File: src/rtl/serial_sub_mux_pkg.sv
// Shared definitions for the bit-serial subtractor.
//   state_t    : controller states (IDLE, RUN, DONE)
//   cnt_width(): width of a counter that must hold 0..w
package serial_sub_mux_pkg;

  typedef enum logic [1:0] {
    IDLE = 2'd0,
    RUN  = 2'd1,
    DONE = 2'd2
  } state_t;

  function automatic int cnt_width(input int w);
    return $clog2(w + 1);
  endfunction

endpackage

File: src/rtl/fs_cell_mux.sv
// Combinational 1-bit full subtractor built from two 2:1 muxes selected by a.
//   a  : minuend bit
//   b  : subtrahend bit
//   c  : borrow in
//   d  : difference bit  (a ^ b ^ c)
//   bo : borrow out      (a ? b & c : b | c)
module fs_cell_mux (
  input  logic a,
  input  logic b,
  input  logic c,
  output logic d,
  output logic bo
);

  logic bxc;

  assign bxc = b ^ c;
  assign d   = a ? ~bxc    : bxc;
  assign bo  = a ? (b & c) : (b | c);

endmodule

File: src/rtl/serial_sub_mux.sv
// Bit-serial WIDTH-bit subtractor: d = a - b - bin, one bit per clock, LSB first.
//   clk, rst   : clock (rising edge), asynchronous active-high reset
//   start      : request; accepted in IDLE or DONE
//   a, b, bin  : operands, captured on an accepted start
//   busy       : high while bits are being processed
//   done       : one-cycle completion pulse
//   d, bo      : difference mod 2^WIDTH and final borrow-out
//   zero, lt   : d == 0, and a < b + bin (same as bo)
// Result outputs change only on the completing edge, so partial results
// are never visible.
module serial_sub_mux
  import serial_sub_mux_pkg::*;
#(
  parameter int WIDTH = 8
) (
  input  logic             clk,
  input  logic             rst,
  input  logic             start,
  input  logic [WIDTH-1:0] a,
  input  logic [WIDTH-1:0] b,
  input  logic             bin,
  output logic             busy,
  output logic             done,
  output logic [WIDTH-1:0] d,
  output logic             bo,
  output logic             zero,
  output logic             lt
);

  localparam int CW = cnt_width(WIDTH);

  state_t           state;
  logic [WIDTH-1:0] a_sr;
  logic [WIDTH-1:0] b_sr;
  logic [WIDTH-1:0] res_sr;
  logic [WIDTH-1:0] res_next;
  logic             brw;
  logic [CW-1:0]    cnt;
  logic             cell_d;
  logic             cell_bo;
  logic             last_bit;

  fs_cell_mux u_cell (
    .a  (a_sr[0]),
    .b  (b_sr[0]),
    .c  (brw),
    .d  (cell_d),
    .bo (cell_bo)
  );

  // New difference bit enters at the MSB; after WIDTH shifts bit 0 sits at
  // the LSB. Shifting the concatenation keeps the expression legal for WIDTH=1.
  assign res_next = WIDTH'({cell_d, res_sr} >> 1);
  assign last_bit = (cnt == CW'(WIDTH - 1));

  // NOTE: every register here, including the operand and result shift
  // registers, is cleared by reset, and all state uses non-blocking
  // assignments so each edge sees the previous cycle's values.
  always_ff @(posedge clk or posedge rst) begin
    if (rst) begin
      state  <= IDLE;
      a_sr   <= '0;
      b_sr   <= '0;
      res_sr <= '0;
      brw    <= 1'b0;
      cnt    <= '0;
      busy   <= 1'b0;
      done   <= 1'b0;
      d      <= '0;
      bo     <= 1'b0;
      zero   <= 1'b0;
      lt     <= 1'b0;
    end else begin
      case (state)
        IDLE: begin
          if (start) begin
            a_sr  <= a;
            b_sr  <= b;
            brw   <= bin;
            cnt   <= '0;
            busy  <= 1'b1;
            state <= RUN;
          end
        end

        RUN: begin
          res_sr <= res_next;
          brw    <= cell_bo;
          a_sr   <= a_sr >> 1;
          b_sr   <= b_sr >> 1;
          cnt    <= cnt + CW'(1);
          if (last_bit) begin
            d     <= res_next;
            bo    <= cell_bo;
            lt    <= cell_bo;
            zero  <= ~|res_next;
            busy  <= 1'b0;
            done  <= 1'b1;
            state <= DONE;
          end
        end

        DONE: begin
          done <= 1'b0;
          if (start) begin
            a_sr  <= a;
            b_sr  <= b;
            brw   <= bin;
            cnt   <= '0;
            busy  <= 1'b1;
            state <= RUN;
          end else begin
            state <= IDLE;
          end
        end

        default: state <= IDLE;
      endcase
    end
  end

endmodule

File: config.mk
export PLATFORM = ihp-sg13g2
export DESIGN_NAME = serial_sub_mux
export DESIGN_NICKNAME = d
export VERILOG_FILES = /design/src/rtl/serial_sub_mux_pkg.sv /design/src/rtl/fs_cell_mux.sv /design/src/rtl/serial_sub_mux.sv
export SDC_FILE = /design/constraint.sdc
export NUM_CORES = 1
export LEC_CHECK = 0
export BUFFER_PORTS_ARGS = -buffer_cell sg13g2_buf_2
export CORE_UTILIZATION = 60
export CTS_BUF_LIST = sg13g2_buf_4 sg13g2_buf_8
export DETAILED_ROUTE_END_ITERATION = 12
export PLACE_DENSITY = 0.88
export SLEW_MARGIN = 10
export SYNTH_ARGS = -nofsm -noshare
export SYNTH_HDL_FRONTEND = slang
export SYNTH_HIERARCHICAL = 1
export SYNTH_SLANG_ARGS = --single-unit
File: constraint.sdc
create_clock -name clk -period 1.6 [get_ports clk]
set_input_delay 0 -clock clk [delete_from_list [all_inputs] [get_ports clk]]
set_output_delay 0 -clock clk [all_outputs]
set_load 0.02 [all_outputs]
After elaboration in Yosys (flattened, before gate mapping)
Index checks and enable logic that the tools add are counted.

Equality and inequality tests: 6. Reductions and logical operators: 11. Multiplexer cells: 19. $add $sub $neg: 1. Bitwise operators: 4.

Operators by type and width (count): case mux 8 bit (2 select lines) (2); two-way mux 8 bit (2); case mux 4 bit (2 select lines) (1); AND reduction 2 bit (4); OR reduction 8 bit (1); two-way mux 1 bit (7); case mux 1 bit (2 select lines) (3); case mux 2 bit (3 select lines) (1); adder 4 x 1 -> 4 bit (second input constant) (1); == test 4 x 3 -> 1 bit (second input constant) (1); two-way mux 2 bit (2); two-way mux 4 bit (1); != test 2 bit (second input constant) (2); nonzero test 2 bit (2); AND reduction 3 bit (1); == test 2 x 1 -> 1 bit (second input constant) (1); == test 2 bit (second input constant) (1); logical NOT 2 bit (1); != test 2 x 1 -> 1 bit (second input constant) (1); OR reduction 2 bit (1); bitwise AND 1 bit (1); logical NOT 1 bit (1); NOT 1 bit (1); OR 1 bit (1); XOR 1 bit (1).

Bits of input ports: 20. Flip-flop bits (word level): 43.

Longest topological paths before layout
Gate-level depths: netlist of run 1.

Word-level depth: 5. Mapped depth: 5.

Modules after synthesis
Netlist of run 1, hierarchy kept.

By module, submodules not included: serial_sub_mux (instances 1, cells each 147, area an instance 3169.2 um2); fs_cell_mux (instances 1, cells each 5, area an instance 59.9 um2).

Worst setup path after synthesis of run 1
Ideal clock, no wire load.

Path type: register to register. Start: register state[1]. End: register d[1]. Arrival time: 0.851 ns. Data required time: 1.478 ns. Period minus slack after synthesis: 0.973 ns. Slack: 0.627 ns. Cell stages (with the launch flop): 6. Cells stage by stage: dfrbpq_1 nand2b_2 buf_8 nor3_2 buf_8 mux2_1.

Cells in the longest elaborated chain, start to end: 2.

Ends and longest elaborated chain: start, declared (RTL line serial_sub_mux.sv:32) `state_t state;`; start signal, assigned (RTL line serial_sub_mux.sv:61) `state <= IDLE;`; start signal, assigned (RTL line serial_sub_mux.sv:82) `state <= RUN;`; start signal, assigned (RTL line serial_sub_mux.sv:99) `state <= DONE;`; == test 2 x 1 -> 1 bit (RTL line serial_sub_mux.sv:74) `case (state)`; AND reduction 2 bit (no line); end signal, assigned (RTL line serial_sub_mux.sv:93) `d <= res_next;`; end, declared (RTL line serial_sub_mux.sv:24) `output logic [WIDTH-1:0] d,`.

No other way between the ends. A chain may end at the register's enable or synchronous reset.

Worst setup path in the final report of run 1
Start: register cnt[0]. End: register zero.

Cells in the longest elaborated chain, start to end: 2.

Ends and longest elaborated chain: start, declared (RTL line serial_sub_mux.sv:38) `logic [CW-1:0] cnt;`; start signal, assigned (RTL line serial_sub_mux.sv:91) `cnt <= cnt + CW'(1);`; == test 4 x 3 -> 1 bit (RTL line serial_sub_mux.sv:54) `assign last_bit = (cnt == CW'(WIDTH - 1));`; AND reduction 2 bit (no line); end signal, assigned (RTL line serial_sub_mux.sv:96) `zero <= ~|res_next;`; end, declared (RTL line serial_sub_mux.sv:26) `output logic zero,`.

No other way between the ends.

==> results.json, run 1 <==
{
  "place_hpwl_um": 3918,
  "total_negative_setup_slacks_ns": 0,
  "drt_first_iter_violations": 64,
  "detail_route.drc_violations": 0,
  "ant_nets": 0,
  "design.core.area_um2": 5240,
  "layout-drive-gt1-share": 0.1928,
  "timing.clock.skew_ns": 0.004220,
  "report.final.hold_viol_count": 0,
  "clock_path_buffers": 2,
  "place.port_buffers": 32,
  "fp.dieArea_um2": 11740,
  "wirelength_um": 5247,
  "leakagePower_nw": 110.4,
  "detail_route.wl_per_cell_um": 23.53,
  "tapCellCount": 0,
  "drv_cap": 0,
  "timing.critical_path.required_ns": 1.70,
  "cts.sink_count": 42,
  "synthesis.area_um2": 3230,
  "fmaxAchievable_mhz": 836.5,
  "worst_setup_path_startpoint": "cnt[0]$_DFFE_PP0P_",
  "worst_min_delay_path_startpoint": "b[5]",
  "avgSynthCellArea_um2": 21.25,
  "slew_headroom": 0.8735,
  "grt_max_degree": 9,
  "die_height_um": 108.4,
  "die_width_um": 108.4,
  "critPathArrivalTime_ns": 1.30,
  "clk_root_buffer_cell": "sg13g2_buf_4",
  "grt_antenna_before_repair": 0,
  "tritoncts.num_buffers": 9,
  "worstSetupPathType": "reg -> reg",
  "cts.reportedPaths.clkPinSlew_ns": 0.04,
  "synthDistinctLibCells": 21,
  "nNetsFinal": 239,
  "core.rowCount": 19,
  "grt_pass1_vias": 1355,
  "global_route.usage.total": 0.06532,
  "diodes": 0,
  "drv_fanout": 0,
  "wirelength_metal2_um": 2878,
  "finalMaxSlewViolations": 0,
  "grt_setup_unrepaired": "no",
  "layout-area-overhead-vs-synth_pct": 22.87,
  "detailroute.via_count": 1325,
  "worst_path_max_fanout": 8,
  "crit_path_end_kind": "flip-flop",
  "post_drt_via_cell_ratio": 5.942,
  "cts_htree_levels": 3,
  "worst_skew_pair.late_latency_ns": 0.22,
  "whs_ns": 0.008349,
  "detailroute.wirelength.metal4_um": 138,
  "grt_first_pass_wirelength_um": 8546,
  "power.ir.vdd_worst_uv": 6690,
  "grt_remaining_overflow": 0,
  "seq_area_frac_synth": 0.6372,
  "pwr_density_cell_nw_per_um2": 954.5,
  "pin_count": 33,
  "ys_ff_latch": 42,
  "cts_tree": "done",
  "final_period_minus_worst_setup_slack_ns": 1.196,
  "synth_warnings": 4,
  "gpl.final_weighted_congestion": 0.4893,
  "hold_path_class": "in -> reg",
  "route.metal3.wl_um": 2230,
  "drt_pre_antenna_iters": 4,
  "critical_path.startpoint_type": "flip-flop",
  "postSynthNetCount": 172,
  "worstReg2RegStart": "cnt[0]$_DFFE_PP0P_",
  "status": "finished clean",
  "floorplan.initialDensity": 0.6163,
  "postCtsSetupRepairBufs": 0,
  "finalSetupViolCount": 0,
  "timing.final.crit_share": 0.7472,
  "worstMarginPinSlew_ns": 0.3172,
  "netlist_instances": 152
}
## layout make-up
class | instances | area [um^2]
Sequential cell | 42 | 2058
Fill cell | 209 | 1272
Multi-Input combinational cell | 83 | 976.1
Timing Repair Buffer | 64 | 667.7
Clock buffer | 9 | 130.6
Inverter | 19 | 103.4
Clock inverter | 6 | 32.66
## cell usage in the layout (no fill, tap or decap)
| cell | netlist | routed |
|---|---|---|
| sg13g2_nand3_1 | 2 | 2 |
| sg13g2_dlygate4sd3_1 | 0 | 16 |
| sg13g2_a22oi_1 | 15 | 15 |
| sg13g2_a21o_1 | 3 | 3 |
| sg13g2_nand2_1 | 5 | 5 |
| sg13g2_buf_1 | 5 | 16 |
| sg13g2_mux2_1 | 18 | 18 |
| sg13g2_o21ai_1 | 20 | 20 |
| sg13g2_or3_1 | 1 | 1 |
| sg13g2_nand2b_2 | 1 | 1 |
| sg13g2_buf_4 | 0 | 9 |
| sg13g2_and2_1 | 2 | 2 |
| sg13g2_nor4_1 | 2 | 2 |
| sg13g2_xnor2_1 | 2 | 2 |
| sg13g2_inv_1 | 19 | 25 |
| sg13g2_a21oi_1 | 4 | 4 |
| sg13g2_buf_2 | 1 | 32 |
| sg13g2_nor2b_1 | 3 | 3 |
| sg13g2_nand2b_1 | 3 | 3 |
| sg13g2_dfrbpq_1 | 42 | 42 |
| sg13g2_nor3_2 | 1 | 1 |
| sg13g2_or2_1 | 1 | 1 |
## routing by layer
| metal | part of all wire | vias up | global-route usage |
|---|---|---|---|
| Metal2 | 0.55 | 607 | 0.1744 |
| Metal4 | 0.026 | 0 | 0 |
| Metal5 | 0 | - | 0 |
| Metal3 | 0.43 | 25 | 0.09736 |
| Metal1 | - | 693 | - |
## cell usage after synthesis
library cell,count,area share
sg13g2_dfrbpq_1,42,0.64
sg13g2_o21ai_1,20,0.056
sg13g2_inv_1,19,0.032
sg13g2_mux2_1,18,0.10
sg13g2_a22oi_1,15,0.050
sg13g2_buf_1,5,0.011
sg13g2_nand2_1,5,0.011
sg13g2_a21oi_1,4,0.011
sg13g2_a21o_1,3,0.012
sg13g2_nand2b_1,3,0.0084
sg13g2_nor2b_1,3,0.0084
sg13g2_and2_1,2,0.0056
sg13g2_buf_8,2,0.015
sg13g2_nand3_1,2,0.0056
sg13g2_nor4_1,2,0.0067
sg13g2_xnor2_1,2,0.0090
sg13g2_buf_2,1,0.0028
sg13g2_nand2b_2,1,0.0045
sg13g2_nor3_2,1,0.0051
sg13g2_or2_1,1,0.0028
sg13g2_or3_1,1,0.0039
## report_power, final
part	internal (mW)	switching, mW
Clock	0.218	0.227
Combinational	0.501	0.522
Sequential	2.10	0.216
## through the flow
| step | instance area [um^2] | utilization | power [mW] | cells | worst slack [ns] |
|---|---|---|---|---|---|
| after global placement | 3544 | 0.6762 | 3.268 | 192 | 0.4739 |
| after floorplan | 3230 | - | 3.027 | 152 | 0.6273 |
| after global routing | 3968 | 0.7573 | 3.985 | 223 | 0.3099 |
| after CTS | 3968 | 0.7573 | 3.812 | 223 | 0.4115 |
| after detailed placement | 3544 | 0.6762 | 3.342 | 192 | 0.4175 |
| final | 3968 | 0.7573 | 3.787 | 223 | 0.4045 |
## worst paths after layout
kind | to | slack (ns) | depth (start not counted)
worst max-delay path | zero$_DFFE_PP0P_ | 0.40 | 4
worst min-delay path | b_sr[5]$_DFFE_PP0P_ | 0.008 | 3
worst max register to register | zero$_DFFE_PP0P_ | 0.40 | 4
worst min register to register | b_sr[6]$_DFFE_PP0P_ | 0.30 | 2
max in group asynchronous | busy$_DFFE_PP0P_ | 0.96 | 4
min in group asynchronous | d[3]$_DFFE_PP0P_ | 0.10 | 2
## state kept, by name, summed over array words and instances (netlist names), 2 cells and up
name / flops
a_sr: 8
b_sr: 8
d: 8
res_sr: 7
cnt: 4
state: 2
## critical path, cell delays in order (launching register included)
cell	delay, ns
sg13g2_dfrbpq_1	0.23
sg13g2_nand3_1	0.16
sg13g2_nor3_2	0.22
sg13g2_buf_1	0.26
sg13g2_mux2_1	0.21
## what timing repair did
item,in CTS,in global routing
hold buffers,16,0
endpoints found under the hold margin,16,0
resized for setup,0,0
## kinds of logic after synthesis
| group | share of synthesized area |
|---|---|
| buffers and inverters | 0.06068 |
| multiplexers | 0.1011 |
| AND/OR/NAND/NOR | 0.06237 |
| flip-flops | 0.6372 |
| XOR/XNOR | 0.008990 |
| AO/OA/AOI/OAI | 0.1296 |
(Power assumes the default switching activity.)
==> inputs of run 2 (changes only) <==
- ABC_AREA: default -> 1
- CORE_UTILIZATION: 60 -> 57
- PLACE_DENSITY: 0.88 -> 0.83
- clock period: 1.6 -> 1.1 ns (I/O delays scaled with it)
==> run 2 against run 1 <==
  * Core utilization fell by 3.9 points
  * Combinational power rose by 58%
  * Cell area rose by 5.2%
  * First-iteration DRC count fell by 3.1%
  * Maximum frequency rose by 21%
  * Non-clock buffer count rose by 4
  * Clock power rose by 47%
  * Critical endpoint is now d[3]$_DFFE_PP0P_
  * Hold slack improved by 0.054 ns
  * Die area rose by 7.0%
  * Global-route usage rose by 0.48 points
==> results.json, run 2 <==
{
  "cts_tree": "done",
  "worstReg2RegStart": "cnt[0]$_DFFE_PP0P_",
  "gpl.final_weighted_congestion": 0.4594,
  "synth_top_area_cell": "sg13g2_dfrbpq_1",
  "setup.worst_path.end": "d[3]$_DFFE_PP0P_",
  "drt_first_iter_violations": 62,
  "largest_registers": "a_sr: 8 flops, b_sr: 8 flops, d: 8 flops",
  "layout.cells.most_common_list": "sg13g2_dfrbpq_1, sg13g2_buf_2, sg13g2_nand2_1",
  "floorplan.initialDensity": 0.5831,
  "cts_hold_buf": 17,
  "synthTopCellsByCount": "sg13g2_dfrbpq_1, sg13g2_nand2_1, sg13g2_inv_1, sg13g2_o21ai_1, sg13g2_a22oi_1",
  "timing.final.crit_share": 0.9002,
  "synth-main-ff-cell": "sg13g2_dfrbpq_1",
  "fmaxAchievable_mhz": 1010,
  "grt_setup_unrepaired": "no",
  "critPathArrivalTime_ns": 1.10,
  "cts-resized-gates": 0,
  "final.fill_count": 241,
  "pin_count": 33,
  "post_drt_via_cell_ratio": 5.708,
  "ant_nets": 0,
  "worst_path_most_repeated_cell": "sg13g2_nand3_1",
  "drt_pre_antenna_iters": 4,
  "detail_route.wl_per_cell_um": 21.54,
  "fp.dieArea_um2": 12560,
  "layout-area-overhead-vs-synth_pct": 23.26,
  "fin_ws_ns": 0.1097,
  "status": "finished clean",
  "hold_path_class": "in -> reg",
  "die_height_um": 112.1,
  "synth_warnings": 4,
  "finalMaxSlewViolations": 0,
  "total_negative_setup_slacks_ns": 0,
  "crit_path_largest_cell_delay_ns": 0.22,
  "fraction_of_synthesized_cell_area_taken_by_the_top_area_cell_type": 0.6078,
  "clk_root_buffer_cell": "sg13g2_buf_4",
  "tritoncts.num_buffers": 9,
  "grt_remaining_overflow": 0,
  "whs_ns": 0.06204,
  "final_util": 0.7188,
  "grt_first_pass_wirelength_um": 9590,
  "detail_route.drc_violations": 0,
  "rr_worst_depth": 5,
  "cts.reportedPaths.clkPinSlew_ns": 0.04,
  "layout-drive-gt1-share": 0.2172,
  "power.ir.vdd_worst_uv": 10130,
  "leakagePower_nw": 135.1,
  "crit_buf_inv": 1,
  "seq_area_frac_synth": 0.6078,
  "wirelength_um": 5752,
  "synthDistinctLibCells": 21,
  "worst_path_max_fanout": 6,
  "worst_path_max_delay_cell": "sg13g2_dfrbpq_1",
  "timing.critical_path.required_ns": 1.21,
  "design.core.area_um2": 5806,
  "grt_pass1_vias": 1591,
  "grt_max_degree": 9,
  "path_delay_family": "simple AND/OR/NAND/NOR gates",
  "final_period_minus_worst_setup_slack_ns": 0.9903,
  "drv_fanout": 0,
  "clock_path_buffers": 2,
  "place_hpwl_um": 4026,
  "ys_ff_latch": 42,
  "crit_path_cell_trace": "nand3_1 -> nor2_2 -> buf_1 -> nand3_1 -> nand2_1",
  "diodes": 0,
  "layout_commonest_cell": "sg13g2_dfrbpq_1",
  "reg2reg_setup_slack_ns": 0.11,
  "synth.most_common_cell": "sg13g2_dfrbpq_1",
  "core.rowCount": 20,
  "avgSynthCellArea_um2": 17.54,
  "path_depth": 5,
  "crit_path_end_kind": "flip-flop",
  "multi_input_area_um2": 1040,
  "pwr_density_cell_nw_per_um2": 1348,
  "synth_area_leaders": "sg13g2_dfrbpq_1, sg13g2_nand2_1, sg13g2_o21ai_1",
  "reg2reg_to": "d[3]$_DFFE_PP0P_",
  "place.port_buffers": 32,
  "synthesis.area_um2": 3386,
  "slew_headroom": 0.9191,
  "detailroute.via_count": 1524,
  "worst_setup_path_startpoint": "cnt[0]$_DFFE_PP0P_",
  "worst_skew_pair.late_latency_ns": 0.23,
  "nNetsFinal": 283,
  "global_route.usage.total": 0.07009,
  "postSynthNetCount": 213,
  "finalSetupViolCount": 0,
  "area_used_by_sequential_logic_in_the_layout_um2": 2058,
  "worst_setup_slack_before_clock_tree_synthesis_ns": 0.1364,
  "grt_antenna_before_repair": 0,
  "cts_htree_levels": 3,
  "tapCellCount": 0,
  "critical_path.startpoint_type": "flip-flop",
  "die_width_um": 112.1,
  "worstSetupPathType": "reg -> reg",
  "worstMarginPinSlew_ns": 0.2029,
  "postCtsSetupRepairBufs": 0,
  "report.final.hold_viol_count": 0,
  "netlist_instances": 193,
  "drv_cap": 0,
  "timing.clock.skew_ns": 0.004335,
  "cts.sink_count": 42
}
[run 2: cell count changes after synthesis, moves of 3 or more]
cell            before  now
sg13g2_buf_1         5    1
sg13g2_nand3_1       2   14
sg13g2_nand2_2       0    6
sg13g2_nor2_1        0    9
sg13g2_inv_1        19   25
sg13g2_nand2_1       5   32
sg13g2_a21o_1        3    0
sg13g2_mux2_1       18    5
sg13g2_buf_2         1    4
sg13g2_inv_2         0    3
[run 2: stage by stage]
stage               instances  instance area, um^2  total power [mW]
floorplan                 193                 3386             4.500
finish                    267                 4173             5.625
detailed placement        235                 3732             4.931
global placement          235                 3732             4.876
CTS                       267                 4173             5.627
global route              267                 4173             5.972
[run 2: worst min path at each step]
stage          start                    to  slack [ns]  cells after the start
3_5_place_dp    a[7]   a_sr[7]$_DFFE_PP0P_        0.17                      3
2_1_floorplan   a[7]   a_sr[7]$_DFFE_PP0P_         0.1                      2
3_3_place_gp    a[7]   a_sr[7]$_DFFE_PP0P_        0.17                      3
4_1_cts        start  state[0]$_DFFE_PP0P_        0.06                      5
5_1_grt        start  state[0]$_DFFE_PP0P_        0.09                      5
6_report       start  state[0]$_DFFE_PP0P_        0.06                      5
[run 2: routing by layer]
metal	wire length, um	GRT usage	vias up
Metal1	-	-	808
Metal2	3261	0.1985	678
Metal3	2300	0.09341	38
Metal4	191	0.002312	0
Metal5	0	0	-
[run 2: final cells by class]
| type | count | share of cell area |
|---|---|---|
| multi-input combinational | 113 | 0.2491 |
| clock inverter | 6 | 0.007826 |
| sequential | 42 | 0.4930 |
| clock buffer | 9 | 0.03130 |
| timing repair buffer | 68 | 0.1783 |
| inverter | 29 | 0.04043 |
[run 2: power by group]
part | total (mW) | switching, mW | internal, mW
logic | 1.61 | 0.923 | 0.688
clock network | 0.656 | 0.340 | 0.316
registers | 3.36 | 0.301 | 3.06
total | 5.63 | 1.56 | 4.06
[run 2: cells by family (layout without fill, tap and decap cells)]
group                  count (synthesis)  after routing  share of synthesized area
buffers and inverters                 38            112                    0.08522
flip-flops                            42             42                     0.6078
AO/OA/AOI/OAI                         40             40                     0.1156
multiplexers                           5              5                    0.02680
AND/OR/NAND/NOR                       68             68                     0.1646
[run 2: worst register-to-register path, delay by kind of cell (launching register included)]
family / cells / stage delay [ns]
buffers and inverters: 1 / 0.17
DFF: 1 / 0.22
and+or+nand+nor: 4 / 0.49
==> inputs of run 3 (changes only) <==
- SYNTH_HIERARCHICAL: 1 -> default
==> run 3 against run 2 <==
  * Synthesized area down 0.21%
  * Register-to-register slack about the same
  * Maximum frequency about the same
  * Sequential power about the same
  * Clock skew hardly changed
  * Hold slack worse by 0.054 ns
  * Sequential share of layout area rose by 0.78 points
  * Flip-flop and latch count unchanged
  * Synthesized cell count rose by 3.6%
  * Worst setup slack gained 0.00072 ns
  * Core utilization up 3.1 points
==> results.json, run 3 <==
{
  "pin_count": 33,
  "seq_area_frac_synth": 0.6090,
  "pwr-share-clk": 0.115,
  "gpl.final_weighted_congestion": 0.5023,
  "layout-drive-gt1-share": 0.2015,
  "fraction_of_synthesized_cell_area_taken_by_the_top_area_cell_type": 0.6090,
  "core.rowCount": 19,
  "placed_area_um2": 3729,
  "timing.critical_path.required_ns": 1.19,
  "synth_area_leaders": "sg13g2_dfrbpq_1, sg13g2_o21ai_1, sg13g2_a21oi_1",
  "avgSynthCellArea_um2": 16.89,
  "diodes": 0,
  "tapCellCount": 0,
  "cts.sink_count": 42,
  "overall_power_consumption_mw": 5.639,
  "global_route.usage.total": 0.06863,
  "die_height_um": 112.0,
  "cts_tree": "done",
  "timing.clock.skew_ns": 0.004024,
  "worstSetupPathType": "reg -> reg",
  "fmaxAchievable_mhz": 1011,
  "finalSetupViolCount": 0,
  "dp_cells": 244,
  "drv_fanout": 0,
  "slew_headroom": 0.9279,
  "hold_path_class": "in -> reg",
  "worst_skew_pair.late_latency_ns": 0.22,
  "layout_commonest_cell": "sg13g2_dfrbpq_1",
  "wirelength_um": 5822,
  "critPathArrivalTime_ns": 1.08,
  "netlist_instances": 200,
  "grt_remaining_overflow": 0,
  "synth_top_area_cell": "sg13g2_dfrbpq_1",
  "power.ir.vdd_worst_uv": 10980,
  "final.fill_count": 234,
  "drt_first_iter_violations": 88,
  "clk_root_buffer_cell": "sg13g2_buf_4",
  "synthTopCellsByCount": "sg13g2_dfrbpq_1, sg13g2_nand2_1, sg13g2_nor2_1, sg13g2_o21ai_1, sg13g2_a21oi_1",
  "cts.reportedPaths.clkPinSlew_ns": 0.04,
  "post_drt_via_cell_ratio": 5.575,
  "whs_ns": 0.007806,
  "detail_route.wl_per_cell_um": 21.33,
  "final_period_minus_worst_setup_slack_ns": 0.9896,
  "worstMarginPinSlew_ns": 0.1808,
  "internal_power_mw": 4.035,
  "grt_pass1_vias": 1566,
  "worst_path_max_fanout": 7,
  "ant_nets": 0,
  "synthDistinctLibCells": 18,
  "synth.most_common_cell": "sg13g2_dfrbpq_1",
  "detailroute.via_count": 1522,
  "final_cell_area_um2": 4108,
  "die_width_um": 112.0,
  "nNetsFinal": 289,
  "finalMaxSlewViolations": 0,
  "pwr_density_cell_nw_per_um2": 1373,
  "design.core.area_um2": 5481,
  "ys_ff_latch": 42,
  "place_hpwl_um": 4267,
  "drv_cap": 0,
  "layout.cells.most_common_list": "sg13g2_dfrbpq_1, sg13g2_buf_2, sg13g2_nand2_1",
  "tritoncts.num_buffers": 9,
  "critical_path.startpoint_type": "flip-flop",
  "crit_path_end_kind": "flip-flop",
  "drt_pre_antenna_iters": 4,
  "grt_max_degree": 9,
  "p_switching_mw": 1.603,
  "floorplan.initialDensity": 0.6164,
  "final-instance-count-excl-fill": 273,
  "leakagePower_nw": 114.9,
  "seq_power_share": 0.590,
  "timing.final.crit_share": 0.8996,
  "status": "finished clean",
  "synth_warnings": 1,
  "grt_first_pass_wirelength_um": 9561,
  "total_negative_setup_slacks_ns": 0,
  "combPwrFrac": 0.295,
  "grt_setup_unrepaired": "no",
  "postSynthNetCount": 220,
  "layout-area-overhead-vs-synth_pct": 21.59,
  "largest_registers": "a_sr: 8 flops, b_sr: 8 flops, d: 8 flops",
  "detail_route.drc_violations": 0,
  "fp.dieArea_um2": 12540,
  "reg2reg_setup_slack_ns": 0.11,
  "power.share.switching": 0.2843,
  "report.final.hold_viol_count": 0,
  "clock_path_buffers": 2,
  "place.port_buffers": 32,
  "grt_antenna_before_repair": 0,
  "cts_htree_levels": 3,
  "synthesis.area_um2": 3378,
  "synth-main-ff-cell": "sg13g2_dfrbpq_1"
}
run 3: changes by cell type in the layout (fill, tap and decap cells not counted), sizes merged, moves of 2 or more:
| cell | before | now |
|---|---|---|
| a21oi | 4 | 26 |
| a22oi | 16 | 0 |
| buf | 60 | 64 |
| dlygate4sd3 | 17 | 12 |
| inv | 35 | 26 |
| mux2 | 5 | 0 |
| nand2 | 38 | 32 |
| nand3 | 14 | 5 |
| nor2 | 11 | 31 |
| o21ai | 20 | 28 |
| xnor2 | 0 | 2 |
run 3: worst paths after layout:
check                                startpoint  depth (start not counted)                    end
max in group asynchronous                   rst                          4  res_sr[1]$_DFFE_PP0P_
min in group asynchronous                   rst                          2        brw$_DFFE_PP0P_
min                                        b[1]                          3    b_sr[1]$_DFFE_PP0P_
max reg2reg                state[0]$_DFFE_PP0P_                          6  res_sr[4]$_DFFE_PP0P_
min reg2reg                 b_sr[3]$_DFFE_PP0P_                          2    b_sr[3]$_DFFE_PP0P_
max                        state[0]$_DFFE_PP0P_                          6  res_sr[4]$_DFFE_PP0P_
run 3: cell type report:
class                      instances  area (um^2)  share of cell area
sequential                        42         2058              0.5009
clock buffer                       9        130.6             0.03180
timing repair buffer              67        685.8              0.1670
clock inverter                     6        32.66            0.007951
multi-input combinational        129         1085              0.2641
inverter                          20        116.1             0.02827
run 3: power groups by stage:
stage / Sequential [mW] / Clock (mW) / Combinational, mW
5_1_grt: 3.38 / 0.726 / 1.88
4_1_cts: 3.33 / 0.666 / 1.64
3_3_place_gp: 3.34 / 0 / 1.56
6_report: 3.33 / 0.651 / 1.66
2_1_floorplan: 3.40 / 0 / 1.07
3_5_place_dp: 3.35 / 0 / 1.61
run 3: cell families (layout without fill, tap and decap cells):
kind of cell,after synthesis,count (layout),synth area share
xor gates and xnor gates,2,2,0.008593
and+or+nand+nor,72,72,0.1638
AOI/OAI and AO/OA,55,55,0.1488
buffers and inverters,29,102,0.06982
DFF,42,42,0.6090
run 3: repair_timing:
item | 4_1_cts | 5_1_grt
hold buffers | 11 | 1
setup endpoints to repair | 0 | 12
setup buffers | 0 | 2
gates resized for setup | 0 | 3
endpoints found under the hold margin | 11 | 1
run 3: worst max-delay path, stage by stage, from the launching register on:
cell	delay (ns)
sg13g2_dfrbpq_1	0.20
sg13g2_inv_2	0.05
sg13g2_nor2_2	0.14
sg13g2_buf_1	0.20
sg13g2_buf_1	0.15
sg13g2_nand2_1	0.07
sg13g2_o21ai_1	0.05
run 3: layer usage:
layer | wire [um] | share of wire | global-route usage
Metal3 | 2450 | 0.42 | 0.1006
Metal4 | 93 | 0.016 | 0
Metal2 | 3278 | 0.56 | 0.1844
Metal5 | 0 | 0 | 0
run 3: per-stage QoR:
step / util / setup slack (ns)
2_1_floorplan: - / 0.1600
3_3_place_gp: 0.6802 / 0.1425
3_5_place_dp: 0.6802 / 0.09009
4_1_cts: 0.7428 / 0.08198
5_1_grt: 0.7494 / 0.01389
6_report: 0.7494 / 0.1104
